**src/rtl/reorder_buffer_if.sv**
```systemverilog
// reorder_buffer_if: dispatch, completion, flush and retire signals of the reorder buffer
interface reorder_buffer_if #(
  parameter int PTR_W = 4,
  parameter int AREG_W = 5,
  parameter int PREG_W = 6
);
  logic alloc_valid;
  logic alloc_ready;
  logic [AREG_W-1:0] alloc_rd;
  logic [PREG_W-1:0] alloc_phys_rd;
  logic [PREG_W-1:0] alloc_old_phys_rd;
  logic alloc_reg_write;
  logic [PTR_W-1:0] alloc_tag;
  logic cmpl_valid;
  logic [PTR_W-1:0] cmpl_tag;
  logic flush;
  logic commit_valid;
  logic retire_valid;
  logic [PREG_W-1:0] retire_phys_reg;
  logic [AREG_W-1:0] retire_rd;
  logic [PREG_W-1:0] retire_new_phys;
  logic rob_empty;
  logic rob_full;
  logic [PTR_W:0] rob_count;
  modport master (
    output alloc_valid, alloc_rd, alloc_phys_rd, alloc_old_phys_rd, alloc_reg_write,
           cmpl_valid, cmpl_tag, flush,
    input  alloc_ready, alloc_tag, commit_valid, retire_valid, retire_phys_reg,
           retire_rd, retire_new_phys, rob_empty, rob_full, rob_count
  );
  modport slave (
    input  alloc_valid, alloc_rd, alloc_phys_rd, alloc_old_phys_rd, alloc_reg_write,
           cmpl_valid, cmpl_tag, flush,
    output alloc_ready, alloc_tag, commit_valid, retire_valid, retire_phys_reg,
           retire_rd, retire_new_phys, rob_empty, rob_full, rob_count
  );
endinterface

```
**src/rtl/reorder_buffer.sv**
```systemverilog
// reorder_buffer: in-order retirement with out-of-order completion; ROB_CMPL_BYPASS_EN lets a completing head retire on the same edge
module reorder_buffer #(
  parameter int DEPTH = 16,
  parameter int PTR_W = 4,
  parameter int AREG_W = 5,
  parameter int PREG_W = 6
) (
  input logic clk,
  input logic reset_n,
  reorder_buffer_if.slave rob
);
  logic [DEPTH-1:0] valid, done, reg_write;
  logic [AREG_W-1:0] rd [DEPTH];
  logic [PREG_W-1:0] phys_rd [DEPTH];
  logic [PREG_W-1:0] old_phys_rd [DEPTH];
  logic [PTR_W-1:0] head, tail;
  logic [PTR_W:0] count;
  logic do_alloc, do_cmpl, head_done, do_retire;
  assign rob.alloc_ready = count != (PTR_W+1)'(DEPTH);
  assign rob.alloc_tag = tail;
  assign rob.rob_empty = count == '0;
  assign rob.rob_full = count == (PTR_W+1)'(DEPTH);
  assign rob.rob_count = count;
  always_comb begin
    do_alloc = rob.alloc_valid && rob.alloc_ready;
    do_cmpl = rob.cmpl_valid && valid[rob.cmpl_tag] && !(do_alloc && rob.cmpl_tag == tail);
`ifdef ROB_CMPL_BYPASS_EN
    head_done = done[head] || (do_cmpl && rob.cmpl_tag == head);
`else
    head_done = done[head];
`endif
    do_retire = valid[head] && head_done;
  end
  always_ff @(posedge clk) begin
    if (!reset_n) begin
      valid <= '0;
      done <= '0;
      head <= '0;
      tail <= '0;
      count <= '0;
      rob.commit_valid <= 1'b0;
      rob.retire_valid <= 1'b0;
      rob.retire_phys_reg <= '0;
      rob.retire_rd <= '0;
      rob.retire_new_phys <= '0;
    end else if (rob.flush) begin
      valid <= '0;
      head <= '0;
      tail <= '0;
      count <= '0;
      rob.commit_valid <= 1'b0;
      rob.retire_valid <= 1'b0;
    end else begin
      if (do_alloc) begin
        valid[tail] <= 1'b1;
        done[tail] <= 1'b0;
        tail <= tail + PTR_W'(1);
      end
      if (do_cmpl) done[rob.cmpl_tag] <= 1'b1;
      if (do_retire) begin
        valid[head] <= 1'b0;
        head <= head + PTR_W'(1);
        rob.retire_phys_reg <= old_phys_rd[head];
        rob.retire_rd <= rd[head];
        rob.retire_new_phys <= phys_rd[head];
      end
      count <= count + (PTR_W+1)'(do_alloc) - (PTR_W+1)'(do_retire);
      rob.commit_valid <= do_retire;
      rob.retire_valid <= do_retire && reg_write[head];
    end
  end
  // payload is only meaningful while valid is set, so it needs no reset
  always_ff @(posedge clk) begin
    if (do_alloc) begin
      reg_write[tail] <= rob.alloc_reg_write;
      rd[tail] <= rob.alloc_rd;
      phys_rd[tail] <= rob.alloc_phys_rd;
      old_phys_rd[tail] <= rob.alloc_old_phys_rd;
    end
  end
endmodule

```
**src/flat_wrapper.sv**
```systemverilog
// flat-port wrapper written by rule: the top's interface ports become plain ports
module reorder_buffer_flat 
#(
  parameter int DEPTH = 16,
  parameter int PTR_W = 4,
  parameter int AREG_W = 5,
  parameter int PREG_W = 6
)
  (clk, reset_n, rob_alloc_valid, rob_alloc_rd, rob_alloc_phys_rd, rob_alloc_old_phys_rd, rob_alloc_reg_write, rob_cmpl_valid, rob_cmpl_tag, rob_flush, rob_alloc_ready, rob_alloc_tag, rob_commit_valid, rob_retire_valid, rob_retire_phys_reg, rob_retire_rd, rob_retire_new_phys, rob_rob_empty, rob_rob_full, rob_rob_count);
  reorder_buffer_if #(.PTR_W(PTR_W), .AREG_W(AREG_W), .PREG_W(PREG_W)) rob_i ();
  input logic clk;
  input logic reset_n;
  input wire logic [$bits(rob_i.alloc_valid)-1:0] rob_alloc_valid;
  input wire logic [$bits(rob_i.alloc_rd)-1:0] rob_alloc_rd;
  input wire logic [$bits(rob_i.alloc_phys_rd)-1:0] rob_alloc_phys_rd;
  input wire logic [$bits(rob_i.alloc_old_phys_rd)-1:0] rob_alloc_old_phys_rd;
  input wire logic [$bits(rob_i.alloc_reg_write)-1:0] rob_alloc_reg_write;
  input wire logic [$bits(rob_i.cmpl_valid)-1:0] rob_cmpl_valid;
  input wire logic [$bits(rob_i.cmpl_tag)-1:0] rob_cmpl_tag;
  input wire logic [$bits(rob_i.flush)-1:0] rob_flush;
  output wire logic [$bits(rob_i.alloc_ready)-1:0] rob_alloc_ready;
  output wire logic [$bits(rob_i.alloc_tag)-1:0] rob_alloc_tag;
  output wire logic [$bits(rob_i.commit_valid)-1:0] rob_commit_valid;
  output wire logic [$bits(rob_i.retire_valid)-1:0] rob_retire_valid;
  output wire logic [$bits(rob_i.retire_phys_reg)-1:0] rob_retire_phys_reg;
  output wire logic [$bits(rob_i.retire_rd)-1:0] rob_retire_rd;
  output wire logic [$bits(rob_i.retire_new_phys)-1:0] rob_retire_new_phys;
  output wire logic [$bits(rob_i.rob_empty)-1:0] rob_rob_empty;
  output wire logic [$bits(rob_i.rob_full)-1:0] rob_rob_full;
  output wire logic [$bits(rob_i.rob_count)-1:0] rob_rob_count;
  assign rob_i.alloc_valid = rob_alloc_valid;
  assign rob_i.alloc_rd = rob_alloc_rd;
  assign rob_i.alloc_phys_rd = rob_alloc_phys_rd;
  assign rob_i.alloc_old_phys_rd = rob_alloc_old_phys_rd;
  assign rob_i.alloc_reg_write = rob_alloc_reg_write;
  assign rob_i.cmpl_valid = rob_cmpl_valid;
  assign rob_i.cmpl_tag = rob_cmpl_tag;
  assign rob_i.flush = rob_flush;
  assign rob_alloc_ready = rob_i.alloc_ready;
  assign rob_alloc_tag = rob_i.alloc_tag;
  assign rob_commit_valid = rob_i.commit_valid;
  assign rob_retire_valid = rob_i.retire_valid;
  assign rob_retire_phys_reg = rob_i.retire_phys_reg;
  assign rob_retire_rd = rob_i.retire_rd;
  assign rob_retire_new_phys = rob_i.retire_new_phys;
  assign rob_rob_empty = rob_i.rob_empty;
  assign rob_rob_full = rob_i.rob_full;
  assign rob_rob_count = rob_i.rob_count;
  reorder_buffer #(.DEPTH(DEPTH), .PTR_W(PTR_W), .AREG_W(AREG_W), .PREG_W(PREG_W)) u_core (.clk(clk), .reset_n(reset_n), .rob(rob_i));
endmodule
```
**config.mk**
```make
export PLATFORM = asap7
export DESIGN_NAME = reorder_buffer_flat
export DESIGN_NICKNAME = d
export VERILOG_FILES = /design/src/rtl/reorder_buffer_if.sv /design/src/rtl/reorder_buffer.sv /design/src/flat_wrapper.sv
export SDC_FILE = /design/constraint.sdc
export NUM_CORES = 1
export LEC_CHECK = 0
export BUFFER_PORTS_ARGS = -buffer_cell BUFx4_ASAP7_75t_R
export CORE_ASPECT_RATIO = 1.25
export CORE_MARGIN = 1
export CORE_UTILIZATION = 60
export CORNER = WC
export CTS_BUF_LIST = BUFx16f_ASAP7_75t_R
export CTS_CLUSTER_SIZE = 24
export DETAILED_ROUTE_END_ITERATION = 12
export PLACE_DENSITY = 0.79
export SYNTH_ARGS = -nofsm -noshare
export SYNTH_HDL_FRONTEND = slang
export SYNTH_SLANG_ARGS = --single-unit
export TNS_END_PERCENT = 50
```
**constraint.sdc**
```tcl
# times in ps, capacitances in fF
create_clock -name clk -period 655 [get_ports clk]
set_input_delay 65.5 -clock clk [delete_from_list [all_inputs] [get_ports clk]]
set_output_delay 65.5 -clock clk [all_outputs]
set_load 1 [all_outputs]
```
======== Word level (Yosys, flattened, before mapping) ========
Memory sizes are Yosys's and may differ from the RTL's. A register that Yosys moved wholly into a read port is not among the register bits.
Cells that the tools add are included.
cells by class
  add/subtract/negate cells ............... 4
  multipliers ............................. 0
  divide/modulo/power cells ............... 0
  $lt $le $gt $ge ......................... 6
  equality and inequality tests ........... 3
  shift operators ......................... 0
  muxes and demuxes ....................... 25
  bitwise gates (word level) .............. 8
  reduce and logical (&&, ||, !) cells .... 16
operators by type and width
  operator             count
  $mux 16              8
  $and 16x16->16       2
  $not 16->16          2
  $or 16x16->16        2
  $bmux 1 s4           4
  $bwmux 16            1
  $lt 4x5->1 const B   3
  $demux 1 s4          3
  $ge 4x1->1 const B   3
  $logic_and 1x1->1    9
  $mux 1               9
  $add 4x1->4 const B  2
  $add 5x1->5          1
  $eq 5x5->1 const B   1
  $logic_not 5->1      1
  $ne 5x5->1 const B   1
  $sub 5x1->5          1
  $eq 4x4->1           1
  $logic_not 1->1      4
  $not 1->1            2
  $reduce_and 2->1     1
  $reduce_or 2->1      1
storage, ports and cells
  bits in registers ....................... 63
  latch bits .............................. 0
  bits in writable memories ............... 272
  bits in read-only memories .............. 0
  input port bits ......................... 27
  output and inout port bits .............. 31
  logic and storage cells ................. 73
  memories kept ........................... 3
memory list
  name                words  bits a word  rd ports  clocked after memory_dff  wr ports  line                  text
  u_core.old_phys_rd  16     6            1         1                         1         reorder_buffer.sv:15  logic [PREG_W-1:0] old_phys_rd [DEPTH];
  u_core.phys_rd      16     6            1         1                         1         reorder_buffer.sv:14  logic [PREG_W-1:0] phys_rd [DEPTH];
  u_core.rd           16     5            1         1                         1         reorder_buffer.sv:13  logic [AREG_W-1:0] rd [DEPTH];

======== Longest topological paths before layout ========
Gate-level depths: netlist of the first run.
  word-level depth ........................ 11
  mapped depth ............................ 12
  depth with buffers taken out ............ 11

======== Worst setup path before layout of the first run ========
Ideal clock, no wire load.
  kind .................................... reg-to-reg
  from .................................... register u_core.head[1]
  to ...................................... register u_core.count[4] (netlist: u_core.rob.rob_count[4])
  library setup time ...................... 28.1 ps
  arrival ................................. 594.7 ps
  data required time ...................... 626.9 ps
  setup slack ............................. 32.2 ps
  stages on the path, launching flop included .. 13
  buffers on the path ..................... 2
  period minus slack after synthesis ...... 622.8 ps
  path through ............................ DFFHQNx1 > BUFx12f > BUFx6f > OA211x2 > OR3x2 > AND3x2 > AO21x1 > AND3x1 > FAx1 > NOR2x1 > AO32x1 > XNOR2x2 > AND2x2
between the ends
  cells in the longest elaborated chain, start to end .. 4
ends and longest elaborated chain
  what                                  line                                        text
  from (decl)                           reorder_buffer.sv:16                        logic [PTR_W-1:0] head, tail;
  from (signal assigned)                reorder_buffer.sv:62                        head <= head + PTR_W'(1);
  $bmux 1 s4, on equally long branches  reorder_buffer.sv:32, reorder_buffer.sv:30
  $mux 1, on equally long branches      reorder_buffer.sv:32, reorder_buffer.sv:30
  $logic_and 1x1->1 *                   reorder_buffer.sv:32                        do_retire = valid[head] && head_done;
  $sub 5x1->5 *                         reorder_buffer.sv:67                        count <= count + (PTR_W+1)'(do_alloc) - (PTR_W+1)'(do_retire);
  to (signal assigned)                  reorder_buffer.sv:67
  to (decl)                             reorder_buffer.sv:17                        logic [PTR_W:0] count;
Every way passes the cells marked *; elsewhere a longest branch is shown, timed or not. The select of a mux whose other input is x is not followed.
A chain may end at the register's enable or synchronous reset.

======== Worst setup path in the final report of the first run ========
Ends and elaborated chain as after synthesis.

==> reports/qor.yml, run 1 <==
cts-root-buf: "BUFx16f"
tns_ps: 0
worst-path-max-fanout: 17
drc: 0
post-route-min-period_ps: 640
setup.worst_path.start: "u_core.head[1]"
clk_path_buf_depth: 3
clockPowerShare_pct: 36.4
grt_busiest_layer: "M2"
yosys.area.top_type: "DFFHQNx1"
gp_congestion: 0.561
clk_latency_ps: 105
chipHeight_um: 24.6
post_cts_resize_count: 0
ctsHoldBuffers: 0
grt_pass1_wl_um: 8190
die-area_um2: 495
core_um2: 404
crit_path_top_delay_cell: "DFFHQNx3"
max-slew-margin-rel_pct: 1.20
reg_top3: "u_core.old_phys_rd: 96 flops, u_core.phys_rd: 96 flops, u_core.rd: 80 flops"
cts.htree.levels: 1
crit_path_end_kind: "flop"
n_antenna_cell: 0
cts_tree: "done"
ant_nets: 0
use_m3_pct: 27.0
ios: 58
cp-endpoint: "u_core.rob.rob_count[4]"
synth-async-reset-ratio_pct: 0
drv_cap: 0
first_global_vias: 15119
start_util_pct: 60.9
cp.buffers_inverters: 1
tightest_slew_ps: 316
synthTopCellsByArea: "DFFHQNx1, AO21x1, OA211x2"
area_growth_pct: 3.68
syn_inst: 1984
avgViaCountPerCell: 8.00
dr.pass1.iters: 4
syn_nets: 2012
cts_made_buffers: 20
crit_family: "compound AO/OA/AOI/OAI gates"
ff2ff_setup_slack_ps: 15
setup_viol: 0
yosysTopAreaCellShare_pct: 41.7
r2r_end: "u_core.rob.rob_count[4]"
grtUsagem4_pct: 1.94
synth_ff_type: "DFFHQNx1"
yosysWarnings: 1
ys_types: 34
worstPathRequired_ps: 736
rsz0062_at_grt: "no"
vias: 16975
cellLeakagePower_uw: 3.49
hold_viol: 0
r2r_cells: 11
p_sw_share_pct: 23.0
yosysSeqAreaShare_pct: 41.7
power_density_nw_per_um2: 3940
clock.fmax_mhz: 1560
ys_seq_elements: 352
p_seq_share_pct: 55.3
status: "completed"
grt_usage_pct: 12.7
worst_setup_path_start_kind: "flop"
synth.most_common_cell: "DFFHQNx1"
path_cells: "BUFx6f > OA211x2 > OA33x2 > AND3x2 > AO21x1 > AND3x1 > FAx1 > NOR2x1 > AO32x1 > XNOR2x2 > AND2x2"
die_x_um: 20.1
whs_ps: 26.4
path_class: "reg2reg"
gr-total-overflow: 0
r2r-start: "u_core.head[1]"
drt_first_iter_violations: 393
fill_cells: 2105
power.internal_uw: 771
cp.depth: 11
area.sequential_um2: 103
dp_hpwl_um: 3240
critPathArrivalTime_ps: 721
max_stage_delay_ps: 120
syn_area_um2: 246
rows: 83
pre_cts_slack_ps: 19.9
syn_avg_cell_area_um2: 0.124
m2_usage_pct: 30.6
worst_clock_skew_ps: 12.5
wirelength_um: 5300
power.switching_uw: 231
p_comb_share_pct: 8.4
path_clk_slew_ps: 24
drive_gt1_share_pct: 24.7
fin_crit_sh_pct: 97.7
synth_commonest_cells: "DFFHQNx1, AO21x1, NOR2x1"
hold_class: "in2reg"
peakVddDrop_v: 0.00228
cts_sinks: 352
fin_ws_ps: 15.4
nets: 1970
multiInputGateArea_um2: 120
grt_max_degree: 89
io_buffers: 57
drv_slew: 0
cts_setup_buffers: 0
wl_per_cell_um: 2.50
[per-stage QoR]
| step | utilization, % | total power, uW | instances | area (um2) |
|---|---|---|---|---|
| after detailed placement | 61.0 | 655 | 2086 | 247 |
| after CTS | 63.1 | 1010 | 2122 | 255 |
| after floorplan | - | 643 | 1984 | 246 |
| final | 63.1 | 1010 | 2122 | 255 |
| after global placement | 61.0 | 655 | 2086 | 247 |
| after global routing | 63.1 | 1020 | 2122 | 255 |
[power by group through the flow]
stage	clock network, uW	registers, uW	logic [uW]
after floorplan	0	571	71.7
after global placement	0	572	82.6
final	366	556	84.0
after CTS	365	556	83.7
after global routing	380	557	88.4
after detailed placement	0	572	83.2
[cell families after synthesis]
kind of cell             share of synthesized area [%]
AO/OA/AOI/OAI                                     25.1
XOR/XNOR                                         0.848
adder cells (fa/ha/maj)                         0.0830
buffers and inverters                             9.56
flip-flops                                        41.7
AND/OR/NAND/NOR                                   22.7
[layer usage]
layer | part of all wire [%] | wire [um] | up-vias
M1 | - | - | 6499
M2 | 36 | 1940 | 9293
M3 | 50 | 2640 | 1115
M4 | 12 | 633 | 68
M5 | 1.8 | 96 | 0
M6 | 0 | 0 | 0
M7 | 0 | 0 | -
[layout by cell type, fill, tap and decap left out, types with 7 or more instances in the layout]
cell type,n
AND2x2,32
AND3x1,58
AND3x2,14
AND4x1,7
AO21x1,334
AOI21x1,13
BUFx16f,22
BUFx2,31
BUFx4,57
BUFx5,9
BUFx6f,8
DFFHQNx1,349
INVx1,195
NAND2x1,182
NOR2x1,223
OA211x2,171
OA21x2,79
OAI21x1,17
OR2x2,18
OR3x1,79
OR4x1,7
XNOR2x2,13
[cell type report]
class,instances,share of cell area [%]
Sequential cell,352,40.3
Clock inverter,14,0.469
Multi-Input combinational cell,1262,47.0
Tap cell,166,1.90
Clock buffer,22,2.77
Timing Repair Buffer,111,4.24
Inverter,195,3.37
[worst min-delay path by stage]
stage / from / end / slack [ps] / cells past startpoint
floorplan: rob_alloc_phys_rd[5] / u_core.phys_rd[3][5] / 78 / 1
global placement: u_core.valid[7] / u_core.valid[7] / 90 / 1
detailed placement: u_core.valid[7] / u_core.valid[7] / 89 / 1
CTS: rob_alloc_rd[0] / u_core.rd[8][0] / 25 / 2
global route: rob_alloc_rd[0] / u_core.rd[10][0] / 25 / 2
finish: rob_alloc_phys_rd[4] / u_core.phys_rd[5][4] / 26 / 2
(Power assumes the default switching activity.)
==> run 2, diff against run 1 <==
- RECOVER_POWER: unset -> 25
==> reports/qor.yml, run 2 (synthesized netlist as in run 1, its figures left out) <==
status: "completed"
start_util_pct: 60.9  # unchanged
drv_cap: 0  # unchanged
cts_setup_buffers: 0  # unchanged
n_antenna_cell: 0  # unchanged
post_dp_cell_area_um2: 247  # unchanged
cts_made_buffers: 20  # unchanged
wirelength_um: 5300  # about the same
critPathArrivalTime_ps: 721  # about the same
drv_slew: 0  # unchanged
setup_viol: 0  # unchanged
core_um2: 404  # unchanged
die-area_um2: 495  # unchanged
cellLeakagePower_uw: 3.49  # about the same
post_cts_resize_count: 0  # unchanged
vias: 16976  # +0.0059%
gr-total-overflow: 0  # unchanged
rows: 83  # unchanged
area_growth_pct: 3.66  # about the same
dr.pass1.iters: 4  # unchanged
r2r_end: "u_core.rob.rob_count[4]"
tns_ps: 0  # unchanged
clk_path_buf_depth: 3  # unchanged
ctsHoldBuffers: 0  # unchanged
drive_gt1_share_pct: 24.7  # unchanged
tightest_slew_ps: 314  # -2.42 ps
layout_commonest_cell: "DFFHQNx1"
worst-path-max-fanout: 17  # unchanged
whs_endpoint: "u_core.phys_rd[5][4]"
path_class: "reg2reg"
worst_setup_path_start_kind: "flop"
ios: 58  # unchanged
cts_sinks: 352  # unchanged
reg_top3: "u_core.old_phys_rd: 96 flops, u_core.phys_rd: 96 flops, u_core.rd: 80 flops"
avgViaCountPerCell: 8.00  # about the same
io_buffers: 57  # unchanged
fin_ws_ps: 15.4  # +0.00770 ps
die_x_um: 20.1  # unchanged
hold_viol: 0  # unchanged
cts_tree: "done"
power_density_nw_per_um2: 3940  # about the same
wl_per_cell_um: 2.50  # about the same
path_clk_slew_ps: 24  # about the same
post-route-min-period_ps: 640  # -0.00770 ps
grt_pass1_wl_um: 8190  # unchanged
cts-root-buf: "BUFx16f"
clk_latency_ps: 105  # about the same
max-slew-margin-rel_pct: 1.96  # +0.76 points
whs_ps: 26.4  # -0.0105 ps
dp_hpwl_um: 3240  # unchanged
worst_clock_skew_ps: 12.5  # +0.00950 ps
pre_cts_slack_ps: 19.9  # unchanged
grt_max_degree: 89  # unchanged
holdCritStartpoint: "rob_alloc_phys_rd[4]"
rsz0062_at_grt: "no"
drt_first_iter_violations: 393  # unchanged
gp_congestion: 0.561  # unchanged
crit_path_end_kind: "flop"
layout_common_cells: "DFFHQNx1, AO21x1, NOR2x1, INVx1, NAND2x1"
ff2ff_setup_slack_ps: 15  # about the same
design_area_um2: 255  # about the same
worstPathRequired_ps: 736  # about the same
fin_crit_sh_pct: 97.7  # about the same
nets: 1970  # unchanged
grt_usage_pct: 12.7  # unchanged
holdPathStages: 2  # unchanged
drc: 0  # unchanged
hold_class: "in2reg"
peakVddDrop_v: 0.00228  # about the same
chipHeight_um: 24.6  # unchanged
cts.htree.levels: 1  # unchanged
power_uw: 1010  # about the same
first_global_vias: 15119  # unchanged
r2r-start: "u_core.head[1]"
r2r_cells: 11  # unchanged
ant_nets: 0  # unchanged
clock.fmax_mhz: 1560  # about the same
-- run 2: cell count changes in the layout (fill, tap and decap cells not counted) --
cell,delta
BUFx2,+2
BUFx5,-1
BUFx3,-1
-- run 2: power breakdown --
part | internal (uW) | switching (uW) | leakage (uW)
Sequential | 538 | 17.1 | 1.05
Combinational | 46.4 | 35.4 | 2.26
Clock | 187 | 178 | 0.170
-- run 2: per-stage QoR --
step / cells / utilization, %
after detailed placement: 2086 / 61.0
after CTS: 2122 / 63.1
after global placement: 2086 / 61.0
after floorplan: 1984 / -
after global routing: 2122 / 63.1
final: 2122 / 63.1
-- run 2: worst max path at each step --
stage,end,slack [ps],startpoint,depth (start not counted)
final,u_core.rob.rob_count[4],15,u_core.head[1],11
after global routing,u_core.rob.rob_count[4],6,u_core.head[1],11
after CTS,u_core.rob.rob_count[4],21,u_core.head[1],11
after detailed placement,u_core.rob.rob_count[4],20,u_core.head[1],11
after global placement,u_core.rob.rob_count[4],25,u_core.head[1],11
after floorplan,u_core.rob.rob_count[4],32,u_core.head[1],12
-- run 2: area by class of cell --
cell class	instances	area [um2]
Clock buffer	22	7.06
Clock inverter	14	1.20
Fill cell	2105	149
Inverter	195	8.59
Multi-Input combinational cell	1262	120
Sequential cell	352	103
Tap cell	166	4.84
Timing Repair Buffer	111	10.8
-- run 2: per-layer routing --
layer | wire length, um | GRT usage, %
M3 | 2640 | 27.0
M4 | 640 | 1.94
M5 | 95 | 1.92
M7 | 0 | 0
M2 | 1930 | 30.6
M6 | 0 | 0
-- run 2: critical path, stage by stage (launching register included) --
cell	delay, ps
DFFHQNx3	120
BUFx6f	50
OA211x2	53
OA33x2	72
AND3x2	36
AO21x1	39
AND3x1	34
FAx1	59
NOR2x1	29
AO32x1	52
XNOR2x2	44
AND2x2	28
==> run 3, diff against run 2 <==
- ABC_AREA: unset -> 1
- PLACE_DENSITY: 0.79 -> 0.77
==> reports/qor.yml, run 3 <==
layout_commonest_cell: "INVx1"
worst_setup_path_start_kind: "flop"
path_class: "reg2reg"
ant_nets: 0  # unchanged
cp.buffers_inverters: 2  # +1
die_x_um: 20.0  # -0.52%
syn_avg_cell_area_um2: 0.121  # -2.4%
rows: 83  # unchanged
r2r_cells: 15  # +4
reg_top3: "u_core.old_phys_rd: 96 flops, u_core.phys_rd: 96 flops, u_core.rd: 80 flops"
cts.htree.levels: 1  # unchanged
worst_clock_skew_ps: 9.98  # -2.50 ps
drc: 0  # unchanged
grtUsagem4_pct: 1.62  # -0.32 points
ctsHoldBuffers: 0  # unchanged
tns_ps: 0  # unchanged
yosys.area.top_type: "DFFHQNx1"
drv_slew: 0  # unchanged
yosysTopAreaCellShare_pct: 42.2  # +0.49 points
start_util_pct: 60.5  # -0.34 points
fin_crit_sh_pct: 96.7  # -0.99 points
use_m3_pct: 25.6  # -1.4 points
core_um2: 402  # -0.60%
synth_commonest_cells: "INVx1, DFFHQNx1, NOR2x1"
fill_cells: 2109  # +0.19%
grt_usage_pct: 11.9  # -0.84 points
ios: 58  # unchanged
worst-path-max-fanout: 8  # -9
max-slew-margin-rel_pct: 1.16  # -0.80 points
r2r-start: "u_core.head[0]"
chipHeight_um: 24.5  # -0.53%
gr-total-overflow: 0  # unchanged
synthTopCellsByArea: "DFFHQNx1, NOR2x1, AO21x1"
io_buffers: 57  # unchanged
synth_ff_type: "DFFHQNx1"
syn_area_um2: 243  # -1.2%
grt_pass1_wl_um: 7500  # -8.4%
wl_per_cell_um: 2.25  # -10%
syn_inst: 2009  # +1.3%
avgViaCountPerCell: 7.40  # -7.5%
whs_endpoint: "u_core.done[6]"
gp_congestion: 0.574  # +2.2%
area_growth_pct: 4.23
ys_seq_elements: 352  # unchanged
ff2ff_setup_slack_ps: 22  # +6 ps
ys_types: 37  # +8.8%
layout_common_cells: "INVx1, DFFHQNx1, NOR2x1, AO21x1, AO22x1"
clk_latency_ps: 101  # -4 ps
crit_path_end_kind: "flop"
post-route-min-period_ps: 633  # -6.47 ps
cts_tree: "done"
grt_busiest_layer: "M2"
hold_viol: 0  # unchanged
area.sequential_um2: 103  # about the same
dr.pass1.iters: 6  # +2
cp.depth: 15  # +4
setup_viol: 0  # unchanged
fin_ws_ps: 21.8  # +6.47 ps
pre_cts_slack_ps: 7.98  # -11.9 ps
drv_cap: 0  # unchanged
holdPathStages: 3  # +1
rsz0062_at_grt: "no"
dp_hpwl_um: 3140  # -3.1%
path_cells: "BUFx2 > NAND2x1 > AOI21x1 > OAI21x1 > NAND2x1 > NOR2x2 > OAI21x1 > INVx2 > NOR2x1 > NOR2x1 > FAx1 > XNOR2x2 > OA21x2 > AOI21x1 > OA21x2"
path_clk_slew_ps: 24  # about the same
hold_class: "in2reg"
nets: 2027  # +2.9%
tightest_slew_ps: 316  # +2.56 ps
clock.fmax_mhz: 1580  # +1.0%
holdCritStartpoint: "rob_flush"
critPathArrivalTime_ps: 710  # -11 ps
m2_usage_pct: 27.8  # -2.7 points
cts-root-buf: "BUFx16f"
drive_gt1_share_pct: 14.2  # -11 points
first_global_vias: 14448  # -4.4%
syn_nets: 2037  # +1.2%
multiInputGateArea_um2: 110  # -8.5%
cts_sinks: 352  # unchanged
yosysWarnings: 1  # unchanged
wirelength_um: 4900  # -7.7%
cts_made_buffers: 19  # -5.0%
crit_path_top_delay_cell: "DFFHQNx2"
clk_path_buf_depth: 3  # unchanged
power_density_nw_per_um2: 3780  # -4.2%
drt_first_iter_violations: 348  # -11%
vias: 16102  # -5.1%
synth.most_common_cell: "INVx1"
r2r_end: "u_core.rob.rob_count[4]"
n_antenna_cell: 0  # unchanged
crit_family: "compound AO/OA/AOI/OAI gates"
worstPathRequired_ps: 732  # -5 ps
status: "completed"
die-area_um2: 490  # -1.0%
cellLeakagePower_uw: 3.28  # -6.1%
peakVddDrop_v: 0.00201  # -12%
yosysSeqAreaShare_pct: 42.2  # +0.49 points
synth-async-reset-ratio_pct: 0  # unchanged
max_stage_delay_ps: 109  # -11 ps
grt_max_degree: 55  # -38%
==> run 3: metrics by stage <==
stage / utilization (%) / total power, uW / hold slack (ps) / cell area (um2) / std cells
after floorplan: - / 634 / 78.2 / 243 / 2009
after global placement: 61.3 / 644 / 86.2 / 246 / 2138
after detailed placement: 61.3 / 645 / 85.8 / 246 / 2138
after CTS: 63.0 / 958 / 20.3 / 253 / 2170
after global routing: 63.1 / 977 / 20.6 / 253 / 2176
final: 63.1 / 958 / 23.6 / 253 / 2176
==> run 3: worst max path at each step <==
stage                              start                       to  slack [ps]
after CTS                 u_core.head[0]  u_core.rob.rob_count[4]           6
after detailed placement  u_core.head[0]  u_core.rob.rob_count[4]           8
after floorplan           u_core.head[0]  u_core.rob.rob_count[4]          43
after global placement    u_core.head[0]  u_core.rob.rob_count[4]          22
final                     u_core.head[0]  u_core.rob.rob_count[4]          22
after global routing      u_core.head[0]  u_core.rob.rob_count[4]           1
==> run 3: layout make-up <==
| type | instances | share of cell area, % |
|---|---|---|
| clock buffer | 19 | 2.40 |
| sequential | 352 | 40.5 |
| timing repair buffer | 116 | 4.48 |
| multi-input combinational | 1099 | 43.3 |
| clock inverter | 13 | 0.305 |
| tap | 166 | 1.91 |
| inverter | 411 | 7.14 |
==> run 3: repair_timing <==
action | 4_1_cts | 5_1_grt
setup buffers | 0 | 5
gates resized for setup | 0 | 5
endpoints found under the setup margin | 0 | 1
endpoints found under the hold margin | 0 | 0
==> run 3: routing by layer <==
| layer | wire [um] | part of all wire, % |
|---|---|---|
| M2 | 1810 | 37 |
| M3 | 2430 | 50 |
| M4 | 530 | 11 |
| M5 | 123 | 2.5 |
| M6 | 0 | 0 |
| M7 | 0 | 0 |
==> run 3: kinds of logic (layout without fill, tap and decap cells) <==
family	Yosys count	count (layout)	share of synthesized area [%]
AOI/OAI and AO/OA	647	647	28.2
buffers and inverters	558	559	12.7
and+or+nand+nor	444	444	16.3
DFF	352	352	42.2
xor gates and xnor gates	7	7	0.462
adders and majority gates	1	1	0.0840
==> run 3: report_power, final <==
group / internal (uW) / switching, uW
Sequential: 535 / 14.2
Clock: 161 / 167
Combinational: 40.0 / 36.9
==> run 3: worst register-to-register path, stage by stage, from the launching register on <==
cell and delay, ps:
DFFHQNx2 109, BUFx2 67, NAND2x1 28, AOI21x1 22, OAI21x1 18, NAND2x1 33, NOR2x2 33, OAI21x1 31
INVx2 20, NOR2x1 19, NOR2x1 28, FAx1 47, XNOR2x2 68, OA21x2 32, AOI21x1 18, OA21x2 39
